### config.mk
export PLATFORM = asap7
export DESIGN_NAME = instr_fetch_unit
export DESIGN_NICKNAME = d
export VERILOG_FILES = /design/src/rtl/proc4_pkg.sv /design/src/rtl/fetch_buf2.sv /design/src/rtl/instr_fetch_unit.sv
export SDC_FILE = /design/constraint.sdc
export NUM_CORES = 1
export LEC_CHECK = 0
export BUFFER_PORTS_ARGS = -buffer_cell BUFx2_ASAP7_75t_R
export CORE_ASPECT_RATIO = 1.25
export CORE_MARGIN = 1
export CORE_UTILIZATION = 50
export CORNER = WC
export CTS_CLUSTER_DIAMETER = 20
export DETAILED_ROUTE_END_ITERATION = 12
export PLACE_DENSITY_LB_ADDON = 0.12
export SYNTH_ARGS = -nofsm -noshare
export SYNTH_HDL_FRONTEND = slang
export SYNTH_SLANG_ARGS = --single-unit
export TNS_END_PERCENT = 100
### constraint.sdc
# times in ps, capacitances in fF
create_clock -name clk -period 1310 [get_ports clk]
set_input_delay 0 -clock clk [delete_from_list [all_inputs] [get_ports clk]]
set_output_delay 0 -clock clk [all_outputs]
set_load 5 [all_outputs]
### src/rtl/proc4_pkg.sv
// ---------------------------------------------------------------------------
// proc4_pkg
// Shared definitions for the simple4_proc front end.
//   - Instruction geometry: 11-bit word, [10:8] opcode, [7:4] addr, [3:0] data.
//   - Opcode constants understood by the downstream control FSM.
//   - Fetch state enum and the prefetch buffer entry layout.
// No ports (package).
// ---------------------------------------------------------------------------
package proc4_pkg;

    localparam int INSTR_W   = 11;
    localparam int PC_W      = 4;
    localparam int DEPTH     = 16;
    localparam int BUF_DEPTH = 2;

    localparam int OPC_MSB  = 10;
    localparam int OPC_LSB  = 8;
    localparam int ADDR_MSB = 7;
    localparam int ADDR_LSB = 4;
    localparam int DATA_MSB = 3;
    localparam int DATA_LSB = 0;

    localparam logic [2:0] OP_STO  = 3'b000;
    localparam logic [2:0] OP_ADD  = 3'b001;
    localparam logic [2:0] OP_SUB  = 3'b010;
    localparam logic [2:0] OP_NOT  = 3'b011;
    localparam logic [2:0] OP_HALT = 3'b111;

    typedef enum logic [1:0] {
        IDLE,
        RUN,
        DRAIN,
        HALTED
    } fetch_state_t;

    // One prefetch buffer slot: the fetch address travels with its word
    typedef struct packed {
        logic [PC_W-1:0]    pc;
        logic [INSTR_W-1:0] instr;
    } buf_entry_t;

    // True when the word terminates the program
    function automatic logic is_halt(input logic [INSTR_W-1:0] word);
        return word[OPC_MSB:OPC_LSB] == OP_HALT;
    endfunction

endpackage

### src/rtl/fetch_buf2.sv
// ---------------------------------------------------------------------------
// fetch_buf2
// Two-entry FIFO carrying {pc, instr} between the program memory read port
// and the consumer handshake. Slot 0 is always the head, so the head fields
// come straight from a register and stay stable while not popped.
// Ports:
//   clk, reset        clock, asynchronous active-high reset
//   flush             discard all entries this cycle (wins over push/pop)
//   push, push_pc,    write a new entry at the tail
//   push_instr
//   pop               remove the head (ignored when empty)
//   head_valid        buffer holds at least one entry
//   head_pc,          head entry fields
//   head_instr
//   count             number of entries held (0..2)
// ---------------------------------------------------------------------------
module fetch_buf2
    import proc4_pkg::*;
(
    input  logic               clk,
    input  logic               reset,
    input  logic               flush,
    input  logic               push,
    input  logic [PC_W-1:0]    push_pc,
    input  logic [INSTR_W-1:0] push_instr,
    input  logic               pop,
    output logic               head_valid,
    output logic [PC_W-1:0]    head_pc,
    output logic [INSTR_W-1:0] head_instr,
    output logic [1:0]         count
);

    buf_entry_t slot0_q, slot0_d;
    buf_entry_t slot1_q, slot1_d;
    logic [1:0] count_q, count_d;
    logic [1:0] after_pop;
    buf_entry_t new_entry;

    // Pop is applied first so that a push into a full buffer lands in the
    // slot that the same-cycle pop just freed.
    always_comb begin
        slot0_d   = slot0_q;
        slot1_d   = slot1_q;
        count_d   = count_q;
        after_pop = count_q;
        new_entry = '{pc: push_pc, instr: push_instr};

        if (pop && (count_q != 2'd0)) begin
            slot0_d   = slot1_q;
            after_pop = count_q - 2'd1;
        end

        if (push) begin
            if (after_pop == 2'd0) begin
                slot0_d = new_entry;
            end else begin
                slot1_d = new_entry;
            end
            count_d = after_pop + 2'd1;
        end else begin
            count_d = after_pop;
        end

        if (flush) begin
            count_d = 2'd0;
        end
    end

    // Storage is cleared on reset so the head fields read as zero afterwards
    always_ff @(posedge clk or posedge reset) begin
        if (reset) begin
            slot0_q <= '0;
            slot1_q <= '0;
            count_q <= 2'd0;
        end else begin
            slot0_q <= slot0_d;
            slot1_q <= slot1_d;
            count_q <= count_d;
        end
    end

    assign head_valid = (count_q != 2'd0);
    assign head_pc    = slot0_q.pc;
    assign head_instr = slot0_q.instr;
    assign count      = count_q;

endmodule

### src/rtl/instr_fetch_unit.sv
// ---------------------------------------------------------------------------
// instr_fetch_unit
// Program store plus prefetch stage feeding the simple4_proc control FSM.
// A 16-word program is written while idle; start fetches sequentially from
// PC 0 through a synchronous read port into a 2-entry buffer, and the head
// is offered on a valid/ready handshake. A HALT word stops fetching, is
// dropped, and the unit reports halted once the buffer has drained.
// Ports:
//   clk, reset                 clock, asynchronous active-high reset
//   load_we/load_addr/load_data program write port (IDLE/HALTED only)
//   start                      begin execution at PC 0 (IDLE/HALTED only)
//   instr_valid/instr_ready    head handshake
//   instr_opcode/addr/data     decoded head fields
//   instr_pc                   fetch address of the head
//   busy                       running or draining
//   halted                     HALT reached and buffer empty
//   redirect_valid/redirect_pc flush and restart fetch at redirect_pc
//                              (present only with IFETCH_REDIRECT_EN)
// Optional feature macro: IFETCH_REDIRECT_EN
// ---------------------------------------------------------------------------
module instr_fetch_unit
    import proc4_pkg::*;
(
    input  logic               clk,
    input  logic               reset,
    input  logic               load_we,
    input  logic [PC_W-1:0]    load_addr,
    input  logic [INSTR_W-1:0] load_data,
    input  logic               start,
`ifdef IFETCH_REDIRECT_EN
    input  logic               redirect_valid,
    input  logic [PC_W-1:0]    redirect_pc,
`endif
    output logic               instr_valid,
    input  logic               instr_ready,
    output logic [2:0]         instr_opcode,
    output logic [3:0]         instr_addr,
    output logic [3:0]         instr_data,
    output logic [PC_W-1:0]    instr_pc,
    output logic               busy,
    output logic               halted
);

    logic [INSTR_W-1:0] mem [DEPTH];
    logic [INSTR_W-1:0] rd_data_q;

    fetch_state_t    state_q, state_d;
    logic [PC_W-1:0] pc_q, pc_d;
    logic            in_flight_q, in_flight_d;
    logic            busy_q, busy_d;
    logic            halted_q, halted_d;

    logic               loadable;
    logic               mem_we;
    logic               ret_halt;
    logic               push;
    logic               pop;
    logic               issue;
    logic [1:0]         occupancy;
    logic               redirect;
    logic [PC_W-1:0]    redirect_target;
    logic               buf_valid;
    logic [PC_W-1:0]    buf_pc;
    logic [INSTR_W-1:0] buf_instr;
    logic [1:0]         buf_count;

`ifdef IFETCH_REDIRECT_EN
    assign redirect        = redirect_valid && ((state_q == RUN) || (state_q == DRAIN));
    assign redirect_target = redirect_pc;
`else
    assign redirect        = 1'b0;
    assign redirect_target = '0;
`endif

    // Next-state logic. The issue gate counts the slot freed by a same-cycle
    // pop; without that, a steady ready=1 stream would stall every other
    // cycle. The invariant entries + in_flight <= 2 still holds because the
    // popped slot is gone at the same edge the new read is issued.
    always_comb begin
        state_d     = state_q;
        pc_d        = pc_q;
        in_flight_d = in_flight_q;
        issue       = 1'b0;

        loadable  = (state_q == IDLE) || (state_q == HALTED);
        mem_we    = loadable && load_we;
        ret_halt  = in_flight_q && is_halt(rd_data_q);
        pop       = buf_valid && instr_ready && !redirect;
        push      = in_flight_q && !ret_halt && !redirect;
        occupancy = buf_count + {1'b0, in_flight_q} - {1'b0, pop};

        case (state_q)
            IDLE, HALTED: begin
                if (start) begin
                    state_d     = RUN;
                    pc_d        = '0;
                    in_flight_d = 1'b0;
                end
            end
            RUN: begin
                if (redirect) begin
                    pc_d        = redirect_target;
                    in_flight_d = 1'b0;
                end else if (ret_halt) begin
                    state_d     = DRAIN;
                    in_flight_d = 1'b0;
                end else begin
                    issue       = (occupancy < 2'(BUF_DEPTH));
                    in_flight_d = issue;
                    pc_d        = pc_q + {{(PC_W-1){1'b0}}, issue};
                end
            end
            DRAIN: begin
                if (redirect) begin
                    state_d     = RUN;
                    pc_d        = redirect_target;
                    in_flight_d = 1'b0;
                end else if (buf_count == 2'd0) begin
                    state_d = HALTED;
                end
            end
            default: begin
                state_d = IDLE;
            end
        endcase

        busy_d   = (state_d == RUN) || (state_d == DRAIN);
        halted_d = (state_d == HALTED);
    end

    // Control state and the registered status outputs
    always_ff @(posedge clk or posedge reset) begin
        if (reset) begin
            state_q     <= IDLE;
            pc_q        <= '0;
            in_flight_q <= 1'b0;
            busy_q      <= 1'b0;
            halted_q    <= 1'b0;
        end else begin
            state_q     <= state_d;
            pc_q        <= pc_d;
            in_flight_q <= in_flight_d;
            busy_q      <= busy_d;
            halted_q    <= halted_d;
        end
    end

    // Program memory with a registered read port. Contents survive reset;
    // rd_data_q needs no reset because in_flight_q qualifies it.
    always_ff @(posedge clk) begin
        if (mem_we) begin
            mem[load_addr] <= load_data;
        end
        if (issue) begin
            rd_data_q <= mem[pc_q];
        end
    end

    fetch_buf2 u_buf (
        .clk        (clk),
        .reset      (reset),
        .flush      (redirect),
        .push       (push),
        .push_pc    (pc_q - {{(PC_W-1){1'b0}}, 1'b1}),
        .push_instr (rd_data_q),
        .pop        (pop),
        .head_valid (buf_valid),
        .head_pc    (buf_pc),
        .head_instr (buf_instr),
        .count      (buf_count)
    );

    assign instr_valid  = buf_valid;
    assign instr_opcode = buf_instr[OPC_MSB:OPC_LSB];
    assign instr_addr   = buf_instr[ADDR_MSB:ADDR_LSB];
    assign instr_data   = buf_instr[DATA_MSB:DATA_LSB];
    assign instr_pc     = buf_pc;
    assign busy         = busy_q;
    assign halted       = halted_q;

endmodule
# ---- Yosys cells after proc, flatten, opt, wreduce, memory -nomap -nowiden
# Memories as Yosys holds them, arrays and structs flattened. A register that Yosys moved wholly into a read port is not among the register bits.
# Cells that the tools add are included.
# W data, S select, Z words.
dict set report classes {
  add_sub_neg 6
  order_cmp 1
  n_eq_ne 9
  mux 18
  bitwise_logic 2
  n_reduce_logical 16
}
# cell count
set ops {}
lappend ops {{$mux W15} 3}
lappend ops {{$mux W2} 5}
lappend ops {{$eq A2 B2 Y1 const B} 4}
lappend ops {{$mux W4} 2}
lappend ops {{$pmux W4 S2} 1}
lappend ops {{$logic_not A2 Y1} 3}
lappend ops {{$pmux W2 S3} 1}
lappend ops {{$logic_and A1 B1 Y1} 5}
lappend ops {{$mux W1} 5}
lappend ops {{$add A4 B1 Y4} 1}
lappend ops {{$eq A2 B1 Y1 const B} 2}
lappend ops {{$ne A2 B2 Y1 const B} 2}
lappend ops {{$reduce_and A2 Y1} 2}
lappend ops {{$sub A4 B1 Y4 const B} 1}
lappend ops {{$eq A3 B3 Y1 const B} 1}
lappend ops {{$reduce_and A3 Y1} 1}
lappend ops {{$add A2 B1 Y2} 1}
lappend ops {{$add A2 B1 Y2 const B} 1}
lappend ops {{$logic_or A1 B1 Y1} 2}
lappend ops {{$lt A2 B2 Y1 const B} 1}
lappend ops {{$not A1 Y1} 2}
lappend ops {{$pmux W1 S2} 1}
lappend ops {{$reduce_bool A2 Y1} 1}
lappend ops {{$reduce_or A2 Y1} 1}
lappend ops {{3 further kinds} 3}
dict set report word_totals {
  register_bits 41
  ramBits 176
  in_bits 20
  output_inout_bits 18
  wordCells 63
  mem_count 1
}
# name depth width rd rd_clocked_by_memory_dff write_ports line_no
set memory_table {}
lappend memory_table {mem 16 11 1 1 1 instr_fetch_unit.sv:44} ;# logic [INSTR_W-1:0] mem [DEPTH];

# ---- Longest topological paths before layout
# Gate-level depths: netlist of the first run.
dict set report logic_depth {
  ltp_word 7
  depth_mapped 8
  mapped_depth_nobuf 5
}

# ---- By module
# Synthesis of the first run repeated with hierarchy kept, for this count alone.
dict set report unflattened {
  cells_unflattened 1123
  hier_area_um2 153.542
}
# module instances cells_per_inst area_each_um2 seq_area_each_um2
set by_module_without_submodules {}
lappend by_module_without_submodules {instr_fetch_unit 1 970 129.179 57.941}
lappend by_module_without_submodules {fetch_buf2 1 153 24.363 12.131}

# ---- Worst setup path before layout of the first run
# Ideal clock, no wire load.
dict set report synth_path {
  path_kind {flip-flop to flip-flop}
  startpoint {register u_buf.count_q[0], in the netlist u_buf.count[0]}
  endpoint {register pc_q[2]}
  setup_time_ps 35.1
  arrival_ps 397.8
  required_time_ps 1274.9
  slack_ps 877.1
  path_stages_with_launch 9
  path_buffers 3
  period_less_slack_ps 432.9
  cell_sequence {DFFASRHQNx1 BUFx6f OA21x2 BUFx6f AO221x1 OA211x2 BUFx6f NAND2x1 AND3x2}
}
dict set report synth_via {
  elab_chain_cells 7
  elab_cells_between_ends 8
  classes_between {3 x add/sub; 1 x order compare; 2 x mux; 2 x reduce/logical}
}
# item line_no
set synth_lines {}
lappend synth_lines {{from (decl)} fetch_buf2.sv:35} ;# logic [1:0] count_q, count_d;
lappend synth_lines {{from (signal assigned)} fetch_buf2.sv:78} ;# count_q <= count_d;
lappend synth_lines {{parallel branches: the longest is 2 deep, another holds $add A2 B1 Y2} n/a}
lappend synth_lines {{$sub A2 B1 Y2 *} instr_fetch_unit.sv:90} ;# occupancy = buf_count + {1'b0, in_flight_q} - {1'b0, pop};
lappend synth_lines {{$lt A2 B2 Y1 *} instr_fetch_unit.sv:108} ;# issue = (occupancy < 2'(BUF_DEPTH));
lappend synth_lines {{$add A4 B1 Y4 *} instr_fetch_unit.sv:110} ;# pc_d = pc_q + {{(PC_W-1){1'b0}}, issue};
lappend synth_lines {{$mux W4 *} instr_fetch_unit.sv:104} ;# end else if (ret_halt) begin
lappend synth_lines {{$pmux W4 S2 *} instr_fetch_unit.sv:92} ;# case (state_q)
lappend synth_lines {{to (signal assigned)} instr_fetch_unit.sv:141} ;# pc_q <= pc_d;
lappend synth_lines {{to (decl)} instr_fetch_unit.sv:48} ;# logic [PC_W-1:0] pc_q, pc_d;
# Mark *: on every way between the ends. The select of a mux whose other input is x is not followed.
# A chain may end at the register's enable or synchronous reset.

# ---- Final worst setup path of the first run
dict set report layout_path {
  startpoint {register state_q[0]}
  endpoint {memory mem[15][6]}
}
dict set report layout_via {
  elab_chain_cells 5
  elab_cells_between_ends 6
  classes_between {1 x eq/ne; 2 x mux; 3 x reduce/logical}
}
# item line_no
set layout_lines {}
lappend layout_lines {{from (decl)} instr_fetch_unit.sv:47} ;# fetch_state_t state_q, state_d;
lappend layout_lines {{from (signal assigned)} instr_fetch_unit.sv:140} ;# state_q <= state_d;
lappend layout_lines {{$eq A2 B2 Y1 / $logic_not A2 Y1 (equally long branches)} instr_fetch_unit.sv:85} ;# loadable = (state_q == IDLE) || (state_q == HALTED);
lappend layout_lines {{$logic_or A1 B1 Y1 *} instr_fetch_unit.sv:85}
lappend layout_lines {{$logic_and A1 B1 Y1 *} instr_fetch_unit.sv:86} ;# mem_we = loadable && load_we;
lappend layout_lines {{$mux W1 *} instr_fetch_unit.sv:151} ;# if (mem_we) begin
lappend layout_lines {{$mux W1 (implied by the code) *} instr_fetch_unit.sv:152} ;# mem[load_addr] <= load_data;
lappend layout_lines {{to (decl)} instr_fetch_unit.sv:44}
# Mark *: on every way between the ends. The rest lies on a longest branch, timed or not.

==> results of run 1 <==
==> power by group <==
part           switching (mW)  internal [mW]
registers              0.0522          0.316
logic                   0.175          0.210
clock network          0.0576         0.0765
total                   0.284          0.602
==> area by class of cell <==
| type | instances | area [µm²] | area share |
|---|---|---|---|
| multi-input combinational | 752 | 72.0 | 0.421 |
| sequential | 228 | 70.1 | 0.410 |
| timing repair buffer | 129 | 9.51 | 0.0556 |
| clock buffer | 48 | 6.94 | 0.0406 |
| inverter | 143 | 6.27 | 0.0367 |
| tap | 146 | 4.26 | 0.0249 |
| tie | 41 | 1.79 | 0.0105 |
| clock inverter | 2 | 0.146 | 0.000853 |
==> layout by cell type (no fill, tap or decap), drive strengths merged <==
cell type and n:
OA33 11, OAI21 2, INV 145, DFFHQN 187, OR3 15, OA211 106, OA21 71, BUF 177
AND4 3, NOR2 85, AO21 182, OR5 3, AND2 14, NOR3 1, TIEHI 41, AND5 1
DFFASRHQN 41, NAND2 151, OR2 10, XNOR2 7, AND3 74, AO221 1, OR4 13, AOI21 2
==> worst min-delay path by stage <==
stage / to / slack (ps) / startpoint / depth (start not counted)
after detailed placement: halted$_DFF_PP0_ / 32 / reset / 2
final: pc_q[0]$_DFFE_PP0P_ / 9 / reset / 7
after global routing: pc_q[0]$_DFFE_PP0P_ / 3 / reset / 7
after global placement: busy$_DFF_PP0_ / 32 / reset / 2
after CTS: mem[13][10]$_DFFE_PP_ / 0.08 / load_addr[3] / 4
after floorplan: mem[6][7]$_DFFE_PP_ / 13 / load_data[7] / 1
==> cell families after synthesis <==
family,synth area share
flip-flops,0.446
buffers and inverters,0.0964
other,0.000278
XOR/XNOR,0.00733
AO/OA/AOI/OAI,0.240
AND/OR/NAND/NOR,0.210
==> sequential cells by signal, summed over array words and instances, names as in the netlist <==
signal / cells
mem: 176
u_buf.slot1_q: 15
rd_data_q: 11
u_buf.head_instr: 11
pc_q: 4
u_buf.head_pc: 4
state_q: 2
u_buf.count: 2
busy: 1
halted: 1
in_flight_q: 1
==> critical path: stages, from the launching register on <==
cell	delay, ps
DFFASRHQNx1	141
XNOR2x1	83
AND4x1	60
BUFx2	114
AND3x4	65
BUFx2	90
NOR2x1	39
AO21x1	39
BUFx2	29
==> what timing repair did <==
item	4_1_cts	5_1_grt
setup buffers	0	0
hold buffers	71	7
hold endpoints to repair	228	21
setup endpoints to repair	0	0
==> layer usage <==
metal	vias up	wire, µm
M1	4249	-
M2	5939	1300
M3	476	1680
M4	55	238
M5	0	55
M6	0	0
M7	-	0
==> flow_summary.yaml, run 1 <==
cts:
  cts-resized-gates: 0
  clock_sinks: 228
  clockBufferDepth: 3
  clk_latency_ps: 148
  cts.clk_slew.worst_paths_ps: 25
  root_buffer: "BUFx4"
  cts_buffers: 27
  tritoncts: "done"
  htreeDepth: 1
power_and_ir_drop:
  powerDensity_nw_per_um2: 5200
  leakagePower_nw: 1800
  max-vdd-ir-drop_v: 0.00198
  power_mw: 0.889
timing:
  finalSetupViolCount: 0
  holdWs_ps: 8.65
  hold_violations: 0
  clock_skew_ps: 12.1
  fmax_mhz: 1470
  setup_tns_ps: 0
  rsz0062_at_grt: "false"
  fin_crit_sh: 0.521
  worst_slew_pin_slew_ps: 260
  min_period_ps: 682
  setup_ws_ps: 628
  slew_viol_final: 0
  relSlewSlack: 0.187
worst_setup_path:
  worst_r2r_path_depth: 8
  start_kind: "flip-flop"
  critPathCapture: "mem[15][6]$_DFFE_PP_"
  startpoint: "state_q[0]$_DFF_PP0_"
  end_kind: "flip-flop"
  r2r_start: "state_q[0]$_DFF_PP0_"
  r2r_end: "mem[15][6]$_DFFE_PP_"
  critPathKind: "flip-flop to flip-flop"
  reg2reg_slack_ps: 628
  arrival_ps: 820
  cp_max_fo: 37
  cp.required_ps: 1448
die:
  core_area_um2: 312
  rows: 73
  io_pins: 38
  die_w_um: 17.9
  die_h_um: 21.8
  start_util: 0.504
  die-area_um2: 390
synth:
  syn_avg_cell_area_um2: 0.128
  yosysWarnings: 1
  ys_top_cells_by_area: "DFFHQNx1 35%, AO21x1 10%, DFFASRHQNx1 9.9%"
  ys_seq_area_frac: 0.446
  synthTopCellsByCount: "187 x DFFHQNx1, 182 x AO21x1, 151 x NAND2x1, 143 x INVx1, 106 x OA211x2"
  synth_cells: 1230
  syn-cell-area_um2: 157
  synth_top_cell_by_area: "DFFHQNx1"
  async_flop_share: 0.180
  synth-main-ff-cell: "DFFHQNx1"
  ys_types: 30
  synth.top_cell.area_share: 0.347
  synth-seq-cells: 228
  yosysMostFrequentCell: "DFFHQNx1"
place:
  pre_cts_ws_ps: 726
  port-buffer-count: 37
  gp_congestion: 0.551
  dp_hpwl_um: 2030
  place_area_um2: 158
  placedCellCount: 1361
final_layout:
  stdcell_count: 1489
  fin_area_um2: 171
  final_core_util: 0.548
  nets: 1342
  drive_gt1_frac: 0.299
  diodes: 0
  fill_cells: 1661
  syn2layout_area_growth_pct: 8.73
job:
  maxCapViolCount: 0
routing:
  drtIter0Drc: 230
  drtPass1Iterations: 4
  totalWireLength_um: 3270
  drtAntennaViolNets: 0
  viasPerCell: 7.20
  vias: 10719
  drc: 0
  wl_per_cell_um: 2.20
global_route:
  m2_usage: 0.229
  grt-busiest-layer: "M2"
  grt_usage: 0.0992
  grt_pass1_wl_um: 5080
  use_m4: 0.0186
  grt_pass1_vias: 9617
  grt_max_degree: 79
  m3_usage: 0.215
  grt_overflow: 0
min_path:
  hold_class: "input port to asynchronous set/reset pin"
outcome:
  status: "finished clean"
No activity file was read; power rests on OpenSTA's default activity.
==> run 2, diff against run 1 <==
==> constraint.sdc (replaced) <==
# times in ps, capacitances in fF
create_clock -name clk -period 645 [get_ports clk]
set_input_delay 0 -clock clk [delete_from_list [all_inputs] [get_ports clk]]
set_output_delay 0 -clock clk [all_outputs]
set_load 5 [all_outputs]
==> flow_summary.yaml, run 2 (synthesized netlist as in run 1, its figures left out) <==
worst_setup_path:
  start_kind: "flip-flop"
  cp.required_ps: 782
  crit_path_max_incr_delay_ps: 140
  r2r_end: "mem[15][8]$_DFFE_PP_"
  crit_family: "simple AND/OR/NAND/NOR gates"
  arrival_ps: 738
  critPathBufInv: 2
  path_cells: "XNOR2x1, AND4x1, AND3x4, BUFx2, NOR2x1, AO21x1, BUFx2"
  crit_path_top_delay_cell: "DFFASRHQNx1"
  r2r_start: "state_q[0]$_DFF_PP0_"
  worst_r2r_path_depth: 7
  reg2reg_slack_ps: 45
  critPathKind: "flip-flop to flip-flop"
  cp_max_fo: 22
  end_kind: "flip-flop"
  timing.critical_path.mode_cell: "BUFx2"
power_and_ir_drop:
  leakagePower_nw: 1800
  powerDensity_nw_per_um2: 10400
  max-vdd-ir-drop_v: 0.00372
die:
  io_pins: 38
  die_h_um: 21.8
  start_util: 0.504
  die_w_um: 17.9
  rows: 73
  core_area_um2: 312
  die-area_um2: 390
timing:
  setup_tns_ps: 0
  slew_viol_final: 0
  min_period_ps: 600
  holdWs_ps: 7.48
  clock_skew_ps: 9.84
  fmax_mhz: 1670
  rsz0062_at_grt: "false"
  setup_ws_ps: 44.8
  fin_crit_sh: 0.930
  finalSetupViolCount: 0
  worst_slew_pin_slew_ps: 277
  hold_violations: 0
  relSlewSlack: 0.135
routing:
  viasPerCell: 7.21
  drtIter0Drc: 259
  vias: 10714
  totalWireLength_um: 3190
  drc: 0
  drtPass1Iterations: 3
  wl_per_cell_um: 2.15
  drtAntennaViolNets: 0
final_layout:
  drive_gt1_frac: 0.297
  mostFrequentLayoutCells: "187 x DFFHQNx1, 182 x AO21x1, 151 x NAND2x1, 143 x INVx1, 134 x BUFx2"
  syn2layout_area_growth_pct: 8.32
  mostFrequentLayoutCell: "DFFHQNx1"
  top_regs: "mem x176, u_buf.slot1_q x15"
  top_register: "mem"
  nets: 1344
  largest_reg_flops: 176
  diodes: 0
min_path:
  hold_class: "input port to flip-flop"
  worstHoldPathCells: 4
  whs_endpoint: "mem[13][4]$_DFFE_PP_"
  hold_path_startpoint: "load_addr[3]"
outcome:
  status: "finished clean"
cts:
  root_buffer: "BUFx4"
  clk_latency_ps: 143
  clockBufferDepth: 3
  clock_sinks: 228
  htreeDepth: 1
  tritoncts: "done"
  cts.clk_slew.worst_paths_ps: 24
  cts_buffers: 27
  cts_setup_buffers: 0
job:
  maxCapViolCount: 0
place:
  dp_hpwl_um: 2010
  port-buffer-count: 37
  pre_cts_ws_ps: 122
  gp_congestion: 0.549
global_route:
  grt_pass1_vias: 9708
  grt_pass1_wl_um: 5020
  grt_overflow: 0
  grt_max_degree: 113
  grt_usage: 0.0980
[run 2: cell type report]
class,instances,area [µm²]
fillers,1697,142
inverters,143,6.27
tie cells,41,1.79
multi-input cells,752,72.0
repair buffers,131,9.78
flip-flops and latches,228,70.1
well taps,146,4.26
clock buffers,45,6.12
clock inverters,1,0.0437
[run 2: per-stage QoR]
stage	total power, mW	instances	util	instance area, µm²
after global placement	1.52	1367	0.509	159
after CTS	1.78	1485	0.546	170
after detailed placement	1.52	1367	0.509	159
after global routing	1.84	1487	0.546	170
after floorplan	1.45	1270	-	159
final	1.77	1487	0.546	170
[run 2: how the worst max path moves through the flow]
stage | startpoint | endpoint | cells past startpoint
detailed placement | state_q[0]$_DFF_PP0_ | mem[3][3]$_DFFE_PP_ | 5
global placement | state_q[0]$_DFF_PP0_ | mem[10][1]$_DFFE_PP_ | 5
global route | state_q[0]$_DFF_PP0_ | mem[15][8]$_DFFE_PP_ | 7
floorplan | u_buf.count[0]$_DFF_PP0_ | pc_q[2]$_DFFE_PP0P_ | 8
CTS | state_q[0]$_DFF_PP0_ | mem[15][5]$_DFFE_PP_ | 7
finish | state_q[0]$_DFF_PP0_ | mem[15][8]$_DFFE_PP_ | 7
[run 2: per-layer routing]
metal / part of all wire / vias to the layer above / track usage / routed length (µm)
M7: 0 / - / 0 / 0
M6: 0 / 0 / 0 / 0
M5: 0.015 / 0 / 0.0171 / 48
M4: 0.076 / 46 / 0.0184 / 243
M3: 0.52 / 481 / 0.210 / 1650
M2: 0.39 / 5939 / 0.229 / 1250
M1: - / 4248 / - / -
[run 2: worst register-to-register path, stage delays in order, from the launching register on]
cell and delay (ps):
DFFASRHQNx1 140, XNOR2x1 71, AND4x1 118, AND3x4 60, BUFx2 89, NOR2x1 47
AO21x1 39, BUFx2 30
[run 2: where the power goes]
part	switching, mW	internal (mW)	leakage, nW
registers	0.102	0.641	689
clock network	0.112	0.133	108
logic	0.355	0.429	999
total	0.569	1.20	1800
[run 2: repair_timing]
| item | in CTS | in global routing |
|---|---|---|
| endpoints found under the setup margin | 0 | 0 |
| hold buffers | 72 | 2 |
| resized for setup | 0 | 0 |
| hold endpoints to repair | 228 | 11 |
==> run 3, diff against run 2 <==
--- a/config.mk
+++ b/config.mk
@@ -5,6 +5,7 @@
 export SDC_FILE = /design/constraint.sdc
 export NUM_CORES = 1
 export LEC_CHECK = 0
+export ABC_AREA = 1
 export BUFFER_PORTS_ARGS = -buffer_cell BUFx2_ASAP7_75t_R
 export CORE_ASPECT_RATIO = 1.25
 export CORE_MARGIN = 1
==> flow_summary.yaml, run 3 <==
timing:
  setup_tns_ps: 0
  holdWs_ps: 10.1
  clock_skew_ps: 11.6
  relSlewSlack: 0.193
  fmax_mhz: 1720
  slew_viol_final: 0
  worst_slew_pin_slew_ps: 258
  finalSetupViolCount: 0
  setup_ws_ps: 62.9
  min_period_ps: 582
  fin_crit_sh: 0.903
  hold_violations: 0
  rsz0062_at_grt: "false"
final_layout:
  syn2layout_area_growth_pct: 6.01
  mostFrequentLayoutCells: "195 x OAI21x1, 187 x DFFHQNx1, 181 x NAND2x1, 164 x AO21x1, 125 x BUFx2"
  nets: 1283
  diodes: 0
  drive_gt1_frac: 0.207
  top_register: "mem"
  fill_cells: 1760
  largest_reg_flops: 176
  top_regs: "mem x176, u_buf.slot1_q x15"
  stdcell_count: 1430
  mostFrequentLayoutCell: "OAI21x1"
routing:
  totalWireLength_um: 3070
  drtIter0Drc: 151
  drc: 0
  wl_m2_um: 1270
  dr_wl_m3_um: 1560
  vias: 10068
  drtPass1Iterations: 4
  m4_length_um: 180
  wl_per_cell_um: 2.15
  drtAntennaViolNets: 0
  viasPerCell: 7.04
synth:
  async_flop_share: 0.180
  yosysMostFrequentCell: "OAI21x1"
  synth_cells: 1169
  ys_seq_area_frac: 0.424
  ys_types: 30
  synth.top_cell.area_share: 0.330
  ys_top_cells_by_area: "DFFHQNx1 33%, OAI21x1 14%, NAND2x1 9.6%"
  synth-seq-cells: 228
  synth_top_cell_by_area: "DFFHQNx1"
  syn-cell-area_um2: 165
  synth-main-ff-cell: "DFFHQNx1"
  synthTopCellsByCount: "195 x OAI21x1, 187 x DFFHQNx1, 181 x NAND2x1, 164 x AO21x1, 88 x AOI21x1"
  syn_avg_cell_area_um2: 0.141
  yosysWarnings: 1
global_route:
  grt_overflow: 0
  grt_pass1_vias: 9580
  grt_usage: 0.0924
  grt_pass1_wl_um: 4960
  grt_max_degree: 94
worst_setup_path:
  start_kind: "flip-flop"
  cp_max_fo: 21
  critPathKind: "flip-flop to flip-flop"
  end_kind: "flip-flop"
  arrival_ps: 706
  cp.required_ps: 769
min_path:
  hold_class: "input port to flip-flop"
place:
  dp_hpwl_um: 1970
  gp_congestion: 0.551
  placedCellCount: 1304
  port-buffer-count: 37
  pre_cts_ws_ps: 146
die:
  core_area_um2: 324
  die_w_um: 18.3
  die-area_um2: 408
  start_util: 0.511
  io_pins: 38
  rows: 74
  die_h_um: 22.3
cts:
  clock_sinks: 228
  htreeDepth: 1
  cts-resized-gates: 0
  root_buffer: "BUFx4"
  cts.clk_slew.worst_paths_ps: 25
  cts_buffers: 27
  clk_latency_ps: 145
  cts_setup_buffers: 0
  cts.hold.buffers_added: 75
  clockBufferDepth: 3
  tritoncts: "done"
power_and_ir_drop:
  leakagePower_nw: 1880
  powerDensity_nw_per_um2: 9550
  max-vdd-ir-drop_v: 0.00485
outcome:
  status: "finished clean"
job:
  maxCapViolCount: 0
-- run 3: cell types whose count changed in the layout (fill, tap and decap cells not counted), moves of 57 or more --
cell     before  now
OAI21x1       2  195
OA211x2     106    0
INVx1       143   48
AOI21x1       2   88
AND3x1       70   12
OA21x2       71   14
-- run 3: cell type report --
type | instances | area [µm²] | share of cell area
clock inverters | 1 | 0.0437 | 0.000250
inverters | 58 | 2.73 | 0.0156
flip-flops and latches | 228 | 70.1 | 0.400
clock buffers | 47 | 6.95 | 0.0397
tie cells | 41 | 1.79 | 0.0102
repair buffers | 124 | 9.27 | 0.0529
multi-input cells | 783 | 80.0 | 0.457
well taps | 148 | 4.32 | 0.0246
-- run 3: worst paths after layout --
check | startpoint | slack [ps] | cells after the start | end
worst max-delay path | state_q[1]$_DFF_PP0_ | 63 | 10 | mem[3][2]$_DFFE_PP_
worst min-delay path | load_addr[3] | 10 | 5 | mem[14][1]$_DFFE_PP_
max in group asynchronous | reset | 513 | 8 | u_buf.slot1_q[4]$_DFFE_PP0P_
worst max register to register | state_q[1]$_DFF_PP0_ | 63 | 10 | mem[3][2]$_DFFE_PP_
worst min register to register | mem[10][6]$_DFFE_PP_ | 75 | 1 | mem[10][6]$_DFFE_PP_
min in group asynchronous | reset | 23 | 8 | busy$_DFF_PP0_
-- run 3: logic make-up (layout without fill, tap and decap cells) --
kind of cell,Yosys count,after routing,synth area share
buf+inv,157,230,0.0916
xor+xnor,6,6,0.00582
simple gates,306,306,0.174
other cells,1,41,0.000265
compound gates,471,471,0.304
flops,228,228,0.424
-- run 3: report_power, final --
part	total, mW	internal, mW	switching [mW]
logic	0.643	0.302	0.341
clock network	0.271	0.156	0.115
registers	0.759	0.636	0.122
-- run 3: per-layer routing --
layer | global-route usage | part of all wire | vias up
M2 | 0.218 | 0.41 | 5642
M5 | 0.0186 | 0.020 | 0
M4 | 0.0153 | 0.059 | 50
M1 | - | - | 4034
M3 | 0.196 | 0.51 | 342
M6 | 0 | 0 | 0
M7 | 0 | 0 | -
-- run 3: worst max-delay path, stage by stage, from the launching register on --
cell and delay (ps):
DFFASRHQNx1 115, INVx2 27, NAND2x1 30, AND3x2 69
AND3x4 46, BUFx2 38, AND2x4 40, BUFx2 100
NAND2x1 36, OAI21x1 17, BUFx2 34
-- run 3: through the flow --
stage,power (mW),utilization,area (µm²)
floorplan,1.34,-,167
global placement,1.40,0.502,163
detailed placement,1.41,0.502,163
CTS,1.68,0.541,175
global route,1.74,0.541,175
finish,1.67,0.541,175
